--- src/rtl/mec_pkg.sv ---
// Shared constants and edge-qualification helper for the multi-channel edge capturer.
package mec_pkg;

  localparam int unsigned MAX_CHANNELS = 32;

  localparam logic [1:0] EDGE_OFF  = 2'b00;
  localparam logic [1:0] EDGE_RISE = 2'b01;
  localparam logic [1:0] EDGE_FALL = 2'b10;
  localparam logic [1:0] EDGE_BOTH = 2'b11;

  // True when a level flip away from old_level is an edge the mode wants reported.
  function automatic logic edge_hit(input logic [1:0] mode, input logic old_level);
    logic hit;
    hit = 1'b0;
    case (mode)
      EDGE_OFF:  hit = 1'b0;
      EDGE_RISE: hit = ~old_level;
      EDGE_FALL: hit = old_level;
      EDGE_BOTH: hit = 1'b1;
      default:   hit = 1'b0;
    endcase
    return hit;
  endfunction

endpackage

--- src/rtl/multi_edge_capturer_edge_channel.sv ---
// One capture channel: synchroniser, optional debounce, edge qualify, sticky pending/overrun.
module edge_channel
  import mec_pkg::*;
#(
  parameter int unsigned SYNC_STAGES     = 2,
  parameter int unsigned DEBOUNCE_CYCLES = 0
) (
  input  logic       sys_clk,
  input  logic       sys_rst,
  input  logic       i_raw,
  input  logic [1:0] i_mode,
  input  logic       i_clear,
  input  logic       i_prime,
  output logic       o_level,
  output logic       o_pulse,
  output logic       o_pending,
  output logic       o_overrun
);

  logic [SYNC_STAGES-1:0] r_sync;
  logic                   r_level;
  logic                   r_pulse;
  logic                   r_pending;
  logic                   r_overrun;
  logic                   w_sync;
  logic                   w_flip;

  assign w_sync = r_sync[SYNC_STAGES-1];

  always_ff @(posedge sys_clk) begin
    if (sys_rst) r_sync <= '0;
    else         r_sync <= {r_sync[SYNC_STAGES-2:0], i_raw};
  end

  if (DEBOUNCE_CYCLES == 0) begin : g_bypass
    assign w_flip = (w_sync != r_level);
  end else begin : g_debounce
    localparam int unsigned CNT_W = $clog2(DEBOUNCE_CYCLES + 1);
    logic [CNT_W-1:0] r_cnt;

    // Counts consecutive cycles the synchronised input disagrees with the accepted level.
    always_ff @(posedge sys_clk) begin
      if (sys_rst || i_prime || w_flip) r_cnt <= '0;
      else if (w_sync != r_level)       r_cnt <= r_cnt + CNT_W'(1);
      else                              r_cnt <= '0;
    end

    assign w_flip = (r_cnt == CNT_W'(DEBOUNCE_CYCLES));
  end

  // During prime the level follows the chain so a pre-reset input never looks like an edge.
  always_ff @(posedge sys_clk) begin
    if (sys_rst) begin
      r_level <= 1'b0;
      r_pulse <= 1'b0;
    end else if (i_prime) begin
      r_level <= w_sync;
      r_pulse <= 1'b0;
    end else begin
      r_pulse <= w_flip && edge_hit(i_mode, r_level);
      if (w_flip) r_level <= ~r_level;
    end
  end

  always_ff @(posedge sys_clk) begin
    if (sys_rst) begin
      r_pending <= 1'b0;
      r_overrun <= 1'b0;
    end else begin
      if (r_pulse)      r_pending <= 1'b1;
      else if (i_clear) r_pending <= 1'b0;

      if (i_clear && !r_pulse)                   r_overrun <= 1'b0;
      else if (r_pulse && r_pending && !i_clear) r_overrun <= 1'b1;
    end
  end

  assign o_level   = r_level;
  assign o_pulse   = r_pulse;
  assign o_pending = r_pending;
  assign o_overrun = r_overrun;

endmodule

--- src/rtl/multi_edge_capturer.sv ---
// N-channel edge capturer: per-channel capture slices plus shared prime timer and irq.
module multi_edge_capturer
  import mec_pkg::*;
#(
  parameter int unsigned CHANNELS        = 8,
  parameter int unsigned SYNC_STAGES     = 2,
  parameter int unsigned DEBOUNCE_CYCLES = 0
) (
  input  logic                  sys_clk,
  input  logic                  sys_rst,
  input  logic [CHANNELS-1:0]   signal_in,
  input  logic [2*CHANNELS-1:0] edge_mode,
  input  logic [CHANNELS-1:0]   irq_en,
  input  logic [CHANNELS-1:0]   clear,
  output logic [CHANNELS-1:0]   level_out,
  output logic [CHANNELS-1:0]   edge_pulse,
  output logic [CHANNELS-1:0]   pending,
  output logic [CHANNELS-1:0]   overrun,
  output logic                  irq
);

  localparam int unsigned PRIME_W = $clog2(SYNC_STAGES + 2);

  logic [PRIME_W-1:0]  r_prime_cnt;
  logic                r_irq;
  logic                w_prime;
  logic [CHANNELS-1:0] w_pending;

  // Counts down SYNC_STAGES+1 cycles after reset while the chains fill.
  always_ff @(posedge sys_clk) begin
    if (sys_rst)                   r_prime_cnt <= PRIME_W'(SYNC_STAGES + 1);
    else if (r_prime_cnt != '0)    r_prime_cnt <= r_prime_cnt - PRIME_W'(1);
  end

  assign w_prime = (r_prime_cnt != '0);

  for (genvar gi = 0; gi < CHANNELS; gi++) begin : g_ch
    edge_channel #(
      .SYNC_STAGES    (SYNC_STAGES),
      .DEBOUNCE_CYCLES(DEBOUNCE_CYCLES)
    ) u_ch (
      .sys_clk  (sys_clk),
      .sys_rst  (sys_rst),
      .i_raw    (signal_in[gi]),
      .i_mode   (edge_mode[2*gi +: 2]),
      .i_clear  (clear[gi]),
      .i_prime  (w_prime),
      .o_level  (level_out[gi]),
      .o_pulse  (edge_pulse[gi]),
      .o_pending(w_pending[gi]),
      .o_overrun(overrun[gi])
    );
  end

  always_ff @(posedge sys_clk) begin
    if (sys_rst) r_irq <= 1'b0;
    else         r_irq <= |(w_pending & irq_en);
  end

  assign pending = w_pending;
  assign irq     = r_irq;

endmodule
--- config.mk ---
export PLATFORM = asap7
export DESIGN_NAME = multi_edge_capturer
export DESIGN_NICKNAME = d
export VERILOG_FILES = /design/src/rtl/mec_pkg.sv /design/src/rtl/multi_edge_capturer_edge_channel.sv /design/src/rtl/multi_edge_capturer.sv
export SDC_FILE = /design/constraint.sdc
export NUM_CORES = 1
export LEC_CHECK = 0
export ABC_AREA = 0
export BUFFER_PORTS_ARGS = -buffer_cell BUFx2_ASAP7_75t_R
export CELL_PAD_IN_SITES_DETAIL_PLACEMENT = 0
export CELL_PAD_IN_SITES_GLOBAL_PLACEMENT = 1
export CORE_ASPECT_RATIO = 1.2
export CORE_MARGIN = 2
export CORE_UTILIZATION = 35
export CORNER = TC
export DETAILED_ROUTE_END_ITERATION = 16
export GPL_TIMING_DRIVEN = 1
export PLACE_DENSITY_LB_ADDON = 0.05
export SYNTH_ARGS = -nofsm -noshare
export SYNTH_HDL_FRONTEND = slang
export SYNTH_SLANG_ARGS = --single-unit
--- constraint.sdc ---
# times in ps, capacitances in fF
create_clock -name sys_clk -period 160 [get_ports sys_clk]
set_clock_uncertainty 20 [all_clocks]
set_input_delay 0 -clock sys_clk [delete_from_list [all_inputs] [get_ports sys_clk]]
set_output_delay 0 -clock sys_clk [all_outputs]
set_load 1 [all_outputs]
==> results of run 1 <==
-- cells in the final DEF, fill, tap and decap left out, drive strengths merged, types with 2 or more instances in the layout --
cell    instances
BUF           267
DFFHQN         51
INV            43
NOR2           24
OA21           17
AND3           17
AO21            9
AND2            8
AOI21           8
OR2             4
OR3             4
AO221           2
AO22            2
-- cells by family after synthesis --
family          count (synthesis)  synth area share
flops                          51             0.518
buf+inv                        80             0.165
simple gates                   57             0.174
compound gates                 39             0.144
-- critical path: cells and delay by family (launching register included) --
family / cells / cell delay [ps]
flops: 1 / 63
buf+inv: 3 / 47
-- flip-flops by register name (all words and copies together), names as in the netlist --
register             flops
g_ch.u_ch.o_pending      8
g_ch.u_ch.o_level        8
g_ch.u_ch.o_overrun      8
g_ch.u_ch.r_sync        16
r_prime_cnt              2
g_ch.u_ch.o_pulse        8
irq                      1
-- area by class of cell --
| cell class | instances | area share |
|---|---|---|
| Clock buffer | 8 | 0.0137 |
| Sequential cell | 51 | 0.304 |
| Tap cell | 72 | 0.0429 |
| Multi-Input combinational cell | 96 | 0.189 |
| Inverter | 43 | 0.0417 |
| Timing Repair Buffer | 259 | 0.409 |
-- path summary, 6_finish.rpt --
check | start | to | slack [ps] | cells after the start
min reg2reg | g_ch[7].u_ch.r_sync[0] | g_ch[7].u_ch.r_sync[1] | 28 | 1
min | edge_mode[1] | g_ch[0].u_ch.o_pulse | 5 | 6
max | g_ch[1].u_ch.o_pulse | edge_pulse[1] | -26 | 3
max reg2reg | g_ch[6].u_ch.o_pending | irq | -17 | 4
-- synth_stat cells, drive strengths merged --
library cell  instances
AND2                  8
AND3                 17
AO21                  9
AO22                  2
AO221                 2
AOI21                 8
BUF                  37
DFFHQN               51
INV                  43
NOR2                 24
OA21                 17
OAI21                 1
OR2                   4
OR3                   4
-- metrics by stage --
stage	hold slack, ps	instances	setup WS, ps	area [um2]	util
final	4.93	529	-26.2	49.0	0.614
after floorplan	-14.0	227	-13.7	28.8	-
after CTS	-35.9	480	-28.5	45.4	0.569
after global placement	2.73	352	-13.7	35.0	0.439
after global routing	0.439	529	-36.3	49.0	0.614
after detailed placement	2.70	352	-14.1	35.0	0.439
-- routing by layer --
metal	track usage	routed length, um	part of all wire	up-vias
M7	0	0	0	-
M6	0	0	0	0
M5	0.0229	47	0.067	0
M4	0.0185	53	0.075	48
M3	0.101	357	0.51	96
M2	0.0846	246	0.35	1237
M1	-	-	-	1124
-- what timing repair did --
action,4_1_cts,5_1_grt
pin swaps,4,7
endpoints found under the hold margin,51,14
gates resized for setup,40,0
setup endpoints to repair,41,50
setup buffers,18,7
hold buffers,102,45
-- power breakdown --
| group | switching (W) | total (W) | internal, W |
|---|---|---|---|
| Sequential | 0.00000555 | 0.000387 | 0.000381 |
| Clock | 0.000113 | 0.000174 | 0.0000608 |
| Combinational | 0.0000367 | 0.000111 | 0.0000741 |
==> metrics.md, run 1 <==
| Metric | Value |
|---|---|
| Cell Chain, Critical Path | `BUFx3 -> INVx2 -> BUFx3` |
| Final Max Tran Viols | `0` |
| FILL cells | `441` |
| Area of the multi-input gates | `9.24 um2` |
| First-pass GRT wire length | `1040 um` |
| DRT iter0 DRCs | `31` |
| Failing checks | `setup timing` |
| Worst path arrival time | `166 ps` |
| Mapped Area | `28.7 um2` |
| TritonCTS Buffers | `5` |
| # setup viols final | `48` |
| Seq. cell area | `14.9 um2` |
| Port buffer count | `74` |
| Clock Path Buffers | `2` |
| FP Rows | `36` |
| Max cap viols | `0` |
| Detailed Route WL | `704 um` |
| Setup TNS Final | `-509 ps` |
| Peak VDD IR | `5670 uV` |
| Lkg Pwr | `51.0 nW` |
| Avg Cell Area, Syn | `0.127 um2` |
| Final Wtd Congestion | `0.531` |
| Post-synth top area share | `0.518` |
| Power Density | `13,700 mW/mm2` |
| Area grow syn2layout | `70.4%` |
| Max Fclk | `5370 MHz` |
| Fin nets | `498` |
| Total grt overflow | `0` |
| Initial Util | `0.360` |
| Minimum clock period | `186 ps` |
| Total chip power | `0.000672 W` |
| Tightest Hold Check Type | `input pin to register` |
| Largest net degree at the start of global routing | `29` |
| CTS root buffer | `BUFx2` |
| Slew margin rel. | `0.812` |
| Synthesis-stage register bit count | `51` |
| Clk slew on worst S/H paths | `44 ps` |
| Critical Path Fanout Max | `2` |
| Share of cells above drive strength 1 | `0.672` |
| CP required | `140 ps` |
| Worst Tran Pin Value | `60.2 ps` |
| Vert. Die Dim | `13.9 um` |
| Drc violations | `0` |
| Synthesized instance count | `227` |
| Mean routed wirelength per cell | `1.33 um` |
| Core ar. | `79.8 um2` |
| Fin. Hold Viols | `0` |
| Post-synthesis sequential area ratio | `0.518` |
| Drt via density | `4.74` |
| CTS tree | `done` |
| Number of global-route vias before repair | `2,363` |
| I/O pins | `75` |
| CP Launch Type | `register` |
| Synth area leader | `DFFHQNx1` |
| CTS sink count | `51` |
| Crit. End Element | `output port` |
| Synth unique cells | `19` |
| Crit-path slowest cell | `DFFHQNx1` |
| RSZ-0062 raised after global routing | `true` |
| Synth Warn # | `1` |
| CP max stage delay | `63 ps` |
| Worst skew pair latency | `56 ps` |
| Die ar. | `171 um2` |
| Final period utilization | `1.16` |
| Mapped Nets | `269` |
| Ant. Diodes | `0` |
| DIE WIDTH | `12.3 um` |
| Top cells by area, synth | `DFFHQNx1 (52%), BUFx2 (8.9%), NOR2x1 (7.3%)` |
| Status | `finished with violations` |
| H-tree depth | `2` |
| Hpwl dp | `461 um` |
| Worst path most repeated cell | `BUFx3` |
| GR Util All Layers | `0.0467` |
| Vias | `2,505` |
| Length of the first detailed-routing pass in iterations | `2` |
| ANT nets after route | `0` |
| Fin worst setup slack | `-26.2 ps` |
| Setup CP Type | `register to output port` |
No activity file was read; power rests on OpenSTA's default activity.
==> run 2: changes to the inputs <==
--- a/config.mk
+++ b/config.mk
@@ -14,4 +14,5 @@
 export CORE_UTILIZATION = 35
 export CORNER = TC
+export CTS_CLUSTER_DIAMETER = 30
 export DETAILED_ROUTE_END_ITERATION = 16
 export GPL_TIMING_DRIVEN = 1
==> constraint.sdc (replaced) <==
# times in ps, capacitances in fF
create_clock -name sys_clk -period 160 [get_ports sys_clk]
set_clock_uncertainty 20 [all_clocks]
set_input_delay 8 -clock sys_clk [delete_from_list [all_inputs] [get_ports sys_clk]]
set_output_delay 8 -clock sys_clk [all_outputs]
set_load 1 [all_outputs]
==> run 2 against run 1 <==
  * The flow still finishes with violations (setup timing)
  * Power decreased by 1.4%
  * Via count decreased by 4.0%
  * Global-route usage fell by 0.061 points
  * Combinational power shrank 8%
  * Utilization fell by 1.8 points
  * Sequential share of layout area grew 0.92 points
  * First-iteration DRC count down 16%
  * Sequential power hardly changed
  * Maximum frequency is 4.0% lower
  * Non-clock buffer count is 20 lower
  * Critical path type unchanged
  * Critical endpoint unchanged
  * Largest cell class unchanged
==> metrics.md, run 2 (synthesis results as in run 1) <==
| Metric | Value |
|---|---|
| Status | `finished with violations` |
| Failing checks | `setup timing` |
| Mean routed wirelength per cell | `1.31 um (-1.2%)` |
| Largest register FFs | `16 (unchanged)` |
| CTS root buffer | `BUFx2` |
| Most common cell after layout, fill and taps aside | `BUFx2` |
| Total grt overflow | `0 (unchanged)` |
| Critical Path Fanout Max | `2 (unchanged)` |
| # setup viols final | `48 (unchanged)` |
| Most frequent cells in the layout | `BUFx2 (173), BUFx3 (70), DFFHQNx1 (51)` |
| ANT nets after route | `0 (unchanged)` |
| Minimum clock period | `194 ps (+7.76 ps)` |
| Core ar. | `79.8 um2 (unchanged)` |
| Number of global-route vias before repair | `2,330 (-1.4%)` |
| Pre-CTS setup slack | `-14.1 ps (unchanged)` |
| DRT iter0 DRCs | `26 (-16%)` |
| Lkg Pwr | `49.8 nW (-2.4%)` |
| Largest Register | `g_ch.u_ch.r_sync` |
| CTS sink count | `51 (unchanged)` |
| Utilization after layout | `0.596 (-0.0181)` |
| Slew margin rel. | `0.749 (-0.0627)` |
| Area grow syn2layout | `65.3%` |
| Length of the first detailed-routing pass in iterations | `3 (+1)` |
| Final Instance Area | `47.5 um2 (-2.9%)` |
| Max Fclk | `5160 MHz (-4.0%)` |
| Max cap viols | `0 (unchanged)` |
| TritonCTS Buffers | `5 (unchanged)` |
| Pint | `0.000510 W (-1.2%)` |
| Seq pwr share | `0.584 (+0.008)` |
| Switching part of the total | `0.230 (-0.000830)` |
| Vert. Die Dim | `13.9 um (unchanged)` |
| Power Density | `13,900 mW/mm2 (+1.6%)` |
| Drc violations | `0 (unchanged)` |
| Final Max Tran Viols | `0 (unchanged)` |
| Crit. End Element | `output port` |
| Port buffer count | `74 (unchanged)` |
| Ant. Diodes | `0 (unchanged)` |
| CP required | `132 ps (-8 ps)` |
| Die ar. | `171 um2 (unchanged)` |
| Worst skew pair latency | `56 ps (about the same)` |
| Final Wtd Congestion | `0.531 (unchanged)` |
| H-tree depth | `2 (unchanged)` |
| Combinational share of power | `0.154 (-0.011)` |
| Setup CP Type | `register to output port` |
| Largest net degree at the start of global routing | `34 (+17%)` |
| Fin nets | `478 (-4.0%)` |
| Worst Tran Pin Value | `80.3 ps (+20.1 ps)` |
| I/O pins | `75 (unchanged)` |
| Clk slew on worst S/H paths | `44 ps (about the same)` |
| Clock Path Buffers | `2 (unchanged)` |
| RSZ-0062 raised after global routing | `true` |
| DIE WIDTH | `12.3 um (unchanged)` |
| Peak VDD IR | `5450 uV (-3.9%)` |
| Fin. Hold Viols | `0 (unchanged)` |
| Initial Util | `0.360 (unchanged)` |
| Worst path arrival time | `166 ps (about the same)` |
| Hpwl dp | `461 um (unchanged)` |
| P_sw | `0.000153 W (-1.7%)` |
| FP Rows | `36 (unchanged)` |
| CTS tree | `done` |
| Placed inst area | `35.0 um2 (unchanged)` |
| GR Util All Layers | `0.0461 (-0.000605)` |
| CP Launch Type | `register` |
| Vias | `2,404 (-4.0%)` |
| Drt via density | `4.72 (-0.26%)` |
| Tightest hold margin | `4.80 ps (-0.126 ps)` |
| Detailed Route WL | `669 um (-5.0%)` |
| First-pass GRT wire length | `1030 um (-0.68%)` |
| Clock network fraction of total power | `0.262 (+0.003)` |
| Final period utilization | `1.21 (+0.0485)` |
| Share of cells above drive strength 1 | `0.657 (-0.0150)` |
| Fin worst setup slack | `-34.0 ps (-7.76 ps)` |
| Tightest Hold Check Type | `input pin to register` |
[run 2: changes by cell type in the layout (fill, tap and decap cells not counted), sizes merged]
cell	change
BUF	-20
[run 2: path summary, 6_finish.rpt]
path                          startpoint  slack (ps)  depth (start not counted)                     end
hold reg to reg   g_ch[7].u_ch.r_sync[0]          28                          1  g_ch[7].u_ch.r_sync[1]
hold / removal                 irq_en[0]           5                          5                     irq
setup reg to reg  g_ch[6].u_ch.o_pending         -20                          4                     irq
setup / recovery    g_ch[1].u_ch.o_pulse         -34                          3           edge_pulse[1]
[run 2: stage by stage]
step	power, W	std cells	setup TNS [ps]
floorplan	0.000428	227	-36.7
global placement	0.000451	352	-48.5
detailed placement	0.000451	352	-54.0
CTS	0.000657	480	-869
global route	0.000684	509	-1174
finish	0.000662	509	-780
[run 2: critical path, stage by stage (launching register included)]
cell      delay [ps]
DFFHQNx1          63
BUFx3             25
INVx2              7
BUFx3             15
[run 2: cell type report]
type,count,area (um2)
multi-input combinational,96,9.24
clock buffer,8,0.671
timing repair buffer,239,18.6
fill,461,32.3
tap,72,2.10
sequential,51,14.9
inverter,43,2.04
[run 2: what timing repair did]
item | 4_1_cts | 5_1_grt
resized for setup | 40 | 0
setup endpoints to repair | 41 | 50
pin swaps | 4 | 10
hold buffers | 101 | 25
endpoints found under the hold margin | 51 | 10
setup buffers | 19 | 10
[run 2: power by group through the flow]
stage	logic, W	clock network, W	registers [W]
6_report	0.000102	0.000174	0.000387
5_1_grt	0.000107	0.000189	0.000387
4_1_cts	0.0000903	0.000179	0.000387
3_5_place_dp	0.0000472	0	0.000404
3_3_place_gp	0.0000472	0	0.000404
2_1_floorplan	0.0000241	0	0.000404
[run 2: metal layers]
metal / routed length, um / part of all wire / track usage / up-vias
M7: 0 / 0 / 0 / -
M6: 0 / 0 / 0 / 0
M5: 49 / 0.073 / 0.0215 / 0
M4: 44 / 0.066 / 0.0199 / 48
M3: 335 / 0.50 / 0.0995 / 92
M2: 239 / 0.36 / 0.0830 / 1180
M1: - / - / - / 1084
==> run 3: changes to the inputs <==
REMOVE_ABC_BUFFERS = 1   (was unset)
==> run 3 against run 2 <==
  * The run still ends with setup timing unresolved
  * Utilization down 0.24 points
  * Design area down 0.40%
  * First-iteration DRC count up 130%
  * Die area unchanged
  * Clock-buffer cell count down 1
  * Via count about the same
  * Maximum frequency down 1.1%
  * Routed wire length up 0.45%
  * Power up 2.9%
  * Non-clock buffer count down 3
  * Clock power up 10%
  * Sequential share of layout area up 0.13 points
  * Critical endpoint is now edge_pulse[4]
  * Largest power group unchanged
  * Highest routed layer unchanged
==> metrics.md, run 3 (synthesis results as in run 1) <==
| Metric | Value |
|---|---|
| Status | `finished with violations` |
| Failing checks | `setup timing` |
| CTS root buffer | `BUFx2` |
| Ant. Diodes | `0 (unchanged)` |
| TritonCTS Buffers | `5 (unchanged)` |
| CP required | `132 ps (about the same)` |
| Clk slew on worst S/H paths | `47 ps (+3 ps)` |
| Share of cells above drive strength 1 | `0.654 (-0.00237)` |
| CTS sink count | `51 (unchanged)` |
| Cell depth of the worst setup path | `3 (unchanged)` |
| Max cap viols | `0 (unchanged)` |
| Final period utilization | `1.23 (+0.0135)` |
| Largest Register | `g_ch.u_ch.r_sync` |
| Worst path arrival time | `168 ps (+2 ps)` |
| Power Density | `14,400 mW/mm2 (+3.3%)` |
| Fin worst setup slack | `-36.1 ps (-2.16 ps)` |
| Worst Tran Pin Value | `77.5 ps (-2.72 ps)` |
| I/O pins | `75 (unchanged)` |
| Die ar. | `171 um2 (unchanged)` |
| Most frequent cells in the layout | `BUFx2 (173), BUFx3 (66), DFFHQNx1 (51)` |
| Cells on worst reg2reg path | `4 (unchanged)` |
| Cell Chain, Critical Path | `BUFx3 -> INVx2 -> BUFx3` |
| Peak VDD IR | `5080 uV (-6.7%)` |
| H-tree depth | `2 (unchanged)` |
| Worst path buffer plus inverter count | `3 (unchanged)` |
| Drc violations | `0 (unchanged)` |
| Detailed Route WL | `672 um (+0.45%)` |
| Area grow syn2layout | `64.7%` |
| Most common cell after layout, fill and taps aside | `BUFx2` |
| Drt via density | `4.75 (+0.51%)` |
| Pre-CTS setup slack | `-16.8 ps (-2.68 ps)` |
| Worst skew pair latency | `58 ps (about the same)` |
| CP max stage delay | `62 ps (about the same)` |
| Fin. Hold Viols | `0 (unchanged)` |
| Tightest Hold Check Type | `input pin to register` |
| Length of the first detailed-routing pass in iterations | `4 (+1)` |
| Vert. Die Dim | `13.9 um (unchanged)` |
| Port buffer count | `74 (unchanged)` |
| Total grt overflow | `0 (unchanged)` |
| Lkg Pwr | `49.2 nW (-1.2%)` |
| Fin nets | `475 (-0.63%)` |
| FP Rows | `36 (unchanged)` |
| Number of global-route vias before repair | `2,339 (+0.39%)` |
| First-pass GRT wire length | `1040 um (+0.88%)` |
| Crit. End Element | `output port` |
| R2R setup slack | `-22 ps (-2 ps)` |
| Largest net degree at the start of global routing | `34 (unchanged)` |
| # setup viols final | `44 (-8.3%)` |
| Hold path start | `irq_en[7]` |
| CP Launch Type | `register` |
| Core ar. | `79.8 um2 (unchanged)` |
| Final Max Tran Viols | `0 (unchanged)` |
| Hpwl dp | `456 um (-1.0%)` |
| DRT iter0 DRCs | `59 (+130%)` |
| Utilization after layout | `0.593 (-0.00238)` |
| Max Fclk | `5100 MHz (-1.1%)` |
| Final Wtd Congestion | `0.544 (+2.3%)` |
| RSZ-0062 raised after global routing | `true` |
| GR Util All Layers | `0.0466 (+0.000473)` |
| Largest register FFs | `16 (unchanged)` |
| Worst path most repeated cell | `BUFx3` |
| Crit-path slowest cell | `DFFHQNx1` |
| Vias | `2,402 (-0.083%)` |
| Mean routed wirelength per cell | `1.33 um (+1.0%)` |
| Initial Util | `0.360 (unchanged)` |
| Minimum clock period | `196 ps (+2.16 ps)` |
| Clock Path Buffers | `2 (unchanged)` |
| Hold Path Sink | `irq` |
| Slew margin rel. | `0.758 (+0.00849)` |
| R2R Path End | `irq` |
| Setup CP Type | `register to output port` |
| Critical Path Fanout Max | `2 (unchanged)` |
| DIE WIDTH | `12.3 um (unchanged)` |
| CTS tree | `done` |
| Worst reg2reg startpoint | `g_ch[6].u_ch.o_pending` |
| Kind of cell adding the most delay to the critical path | `flip-flops` |
| ANT nets after route | `0 (unchanged)` |
| WHS Path Cells | `5 (unchanged)` |
run 3: layout make-up:
class,count,area (um2)
fillers,440,32.5
repair buffers,236,18.3
flip-flops and latches,51,14.9
multi-input cells,96,9.24
well taps,72,2.10
inverters,43,2.04
clock buffers,7,0.685
clock inverters,1,0.0729
run 3: worst max path at each step:
| stage | from | endpoint | slack (ps) |
|---|---|---|---|
| floorplan | g_ch[6].u_ch.o_pending | irq | -16 |
| global placement | g_ch[6].u_ch.o_pending | irq | -15 |
| detailed placement | g_ch[6].u_ch.o_pending | irq | -17 |
| CTS | g_ch[5].u_ch.o_pulse | edge_pulse[5] | -39 |
| global route | g_ch[5].u_ch.o_pulse | edge_pulse[5] | -45 |
| finish | g_ch[4].u_ch.o_pulse | edge_pulse[4] | -36 |
run 3: routing by layer:
| layer | part of all wire | up-vias | routed length (um) | GRT usage |
|---|---|---|---|---|
| M1 | - | 1078 | - | - |
| M2 | 0.36 | 1176 | 244 | 0.0870 |
| M3 | 0.48 | 104 | 322 | 0.0960 |
| M4 | 0.085 | 44 | 57 | 0.0227 |
| M5 | 0.070 | 0 | 47 | 0.0215 |
| M6 | 0 | 0 | 0 | 0 |
| M7 | 0 | - | 0 | 0 |
run 3: per-stage QoR:
| stage | std cells | setup TNS (ps) | cell area, um2 | hold slack [ps] | power, W |
|---|---|---|---|---|---|
| after floorplan | 190 | -39.5 | 26.0 | -17.3 | 0.000418 |
| after global placement | 351 | -70.0 | 34.8 | 10.7 | 0.000451 |
| after detailed placement | 351 | -80.1 | 34.8 | 10.8 | 0.000451 |
| after CTS | 477 | -892 | 45.2 | -31.2 | 0.000674 |
| after global routing | 506 | -1165 | 47.3 | 0.200 | 0.000702 |
| final | 506 | -803 | 47.3 | 3.93 | 0.000681 |
run 3: power by group:
group	total, W	switching, W	internal, W
sequential	0.000387	0.00000552	0.000381
combinational	0.000103	0.0000343	0.0000682
clock	0.000192	0.000120	0.0000723
run 3: repair_timing:
| item | CTS | global route |
|---|---|---|
| hold endpoints to repair | 51 | 10 |
| hold buffers | 101 | 26 |
| gates cloned | 0 | 0 |
| pin swaps | 6 | 8 |
| setup buffers | 17 | 4 |
| resized for setup | 40 | 0 |
| endpoints found under the setup margin | 48 | 52 |
run 3: worst reg2reg max path, delay by kind of cell (launching register included):
family | cells | stage delay, ps
AOI/OAI and AO/OA | 3 | 81
DFF | 1 | 72
buffers and inverters | 1 | 11
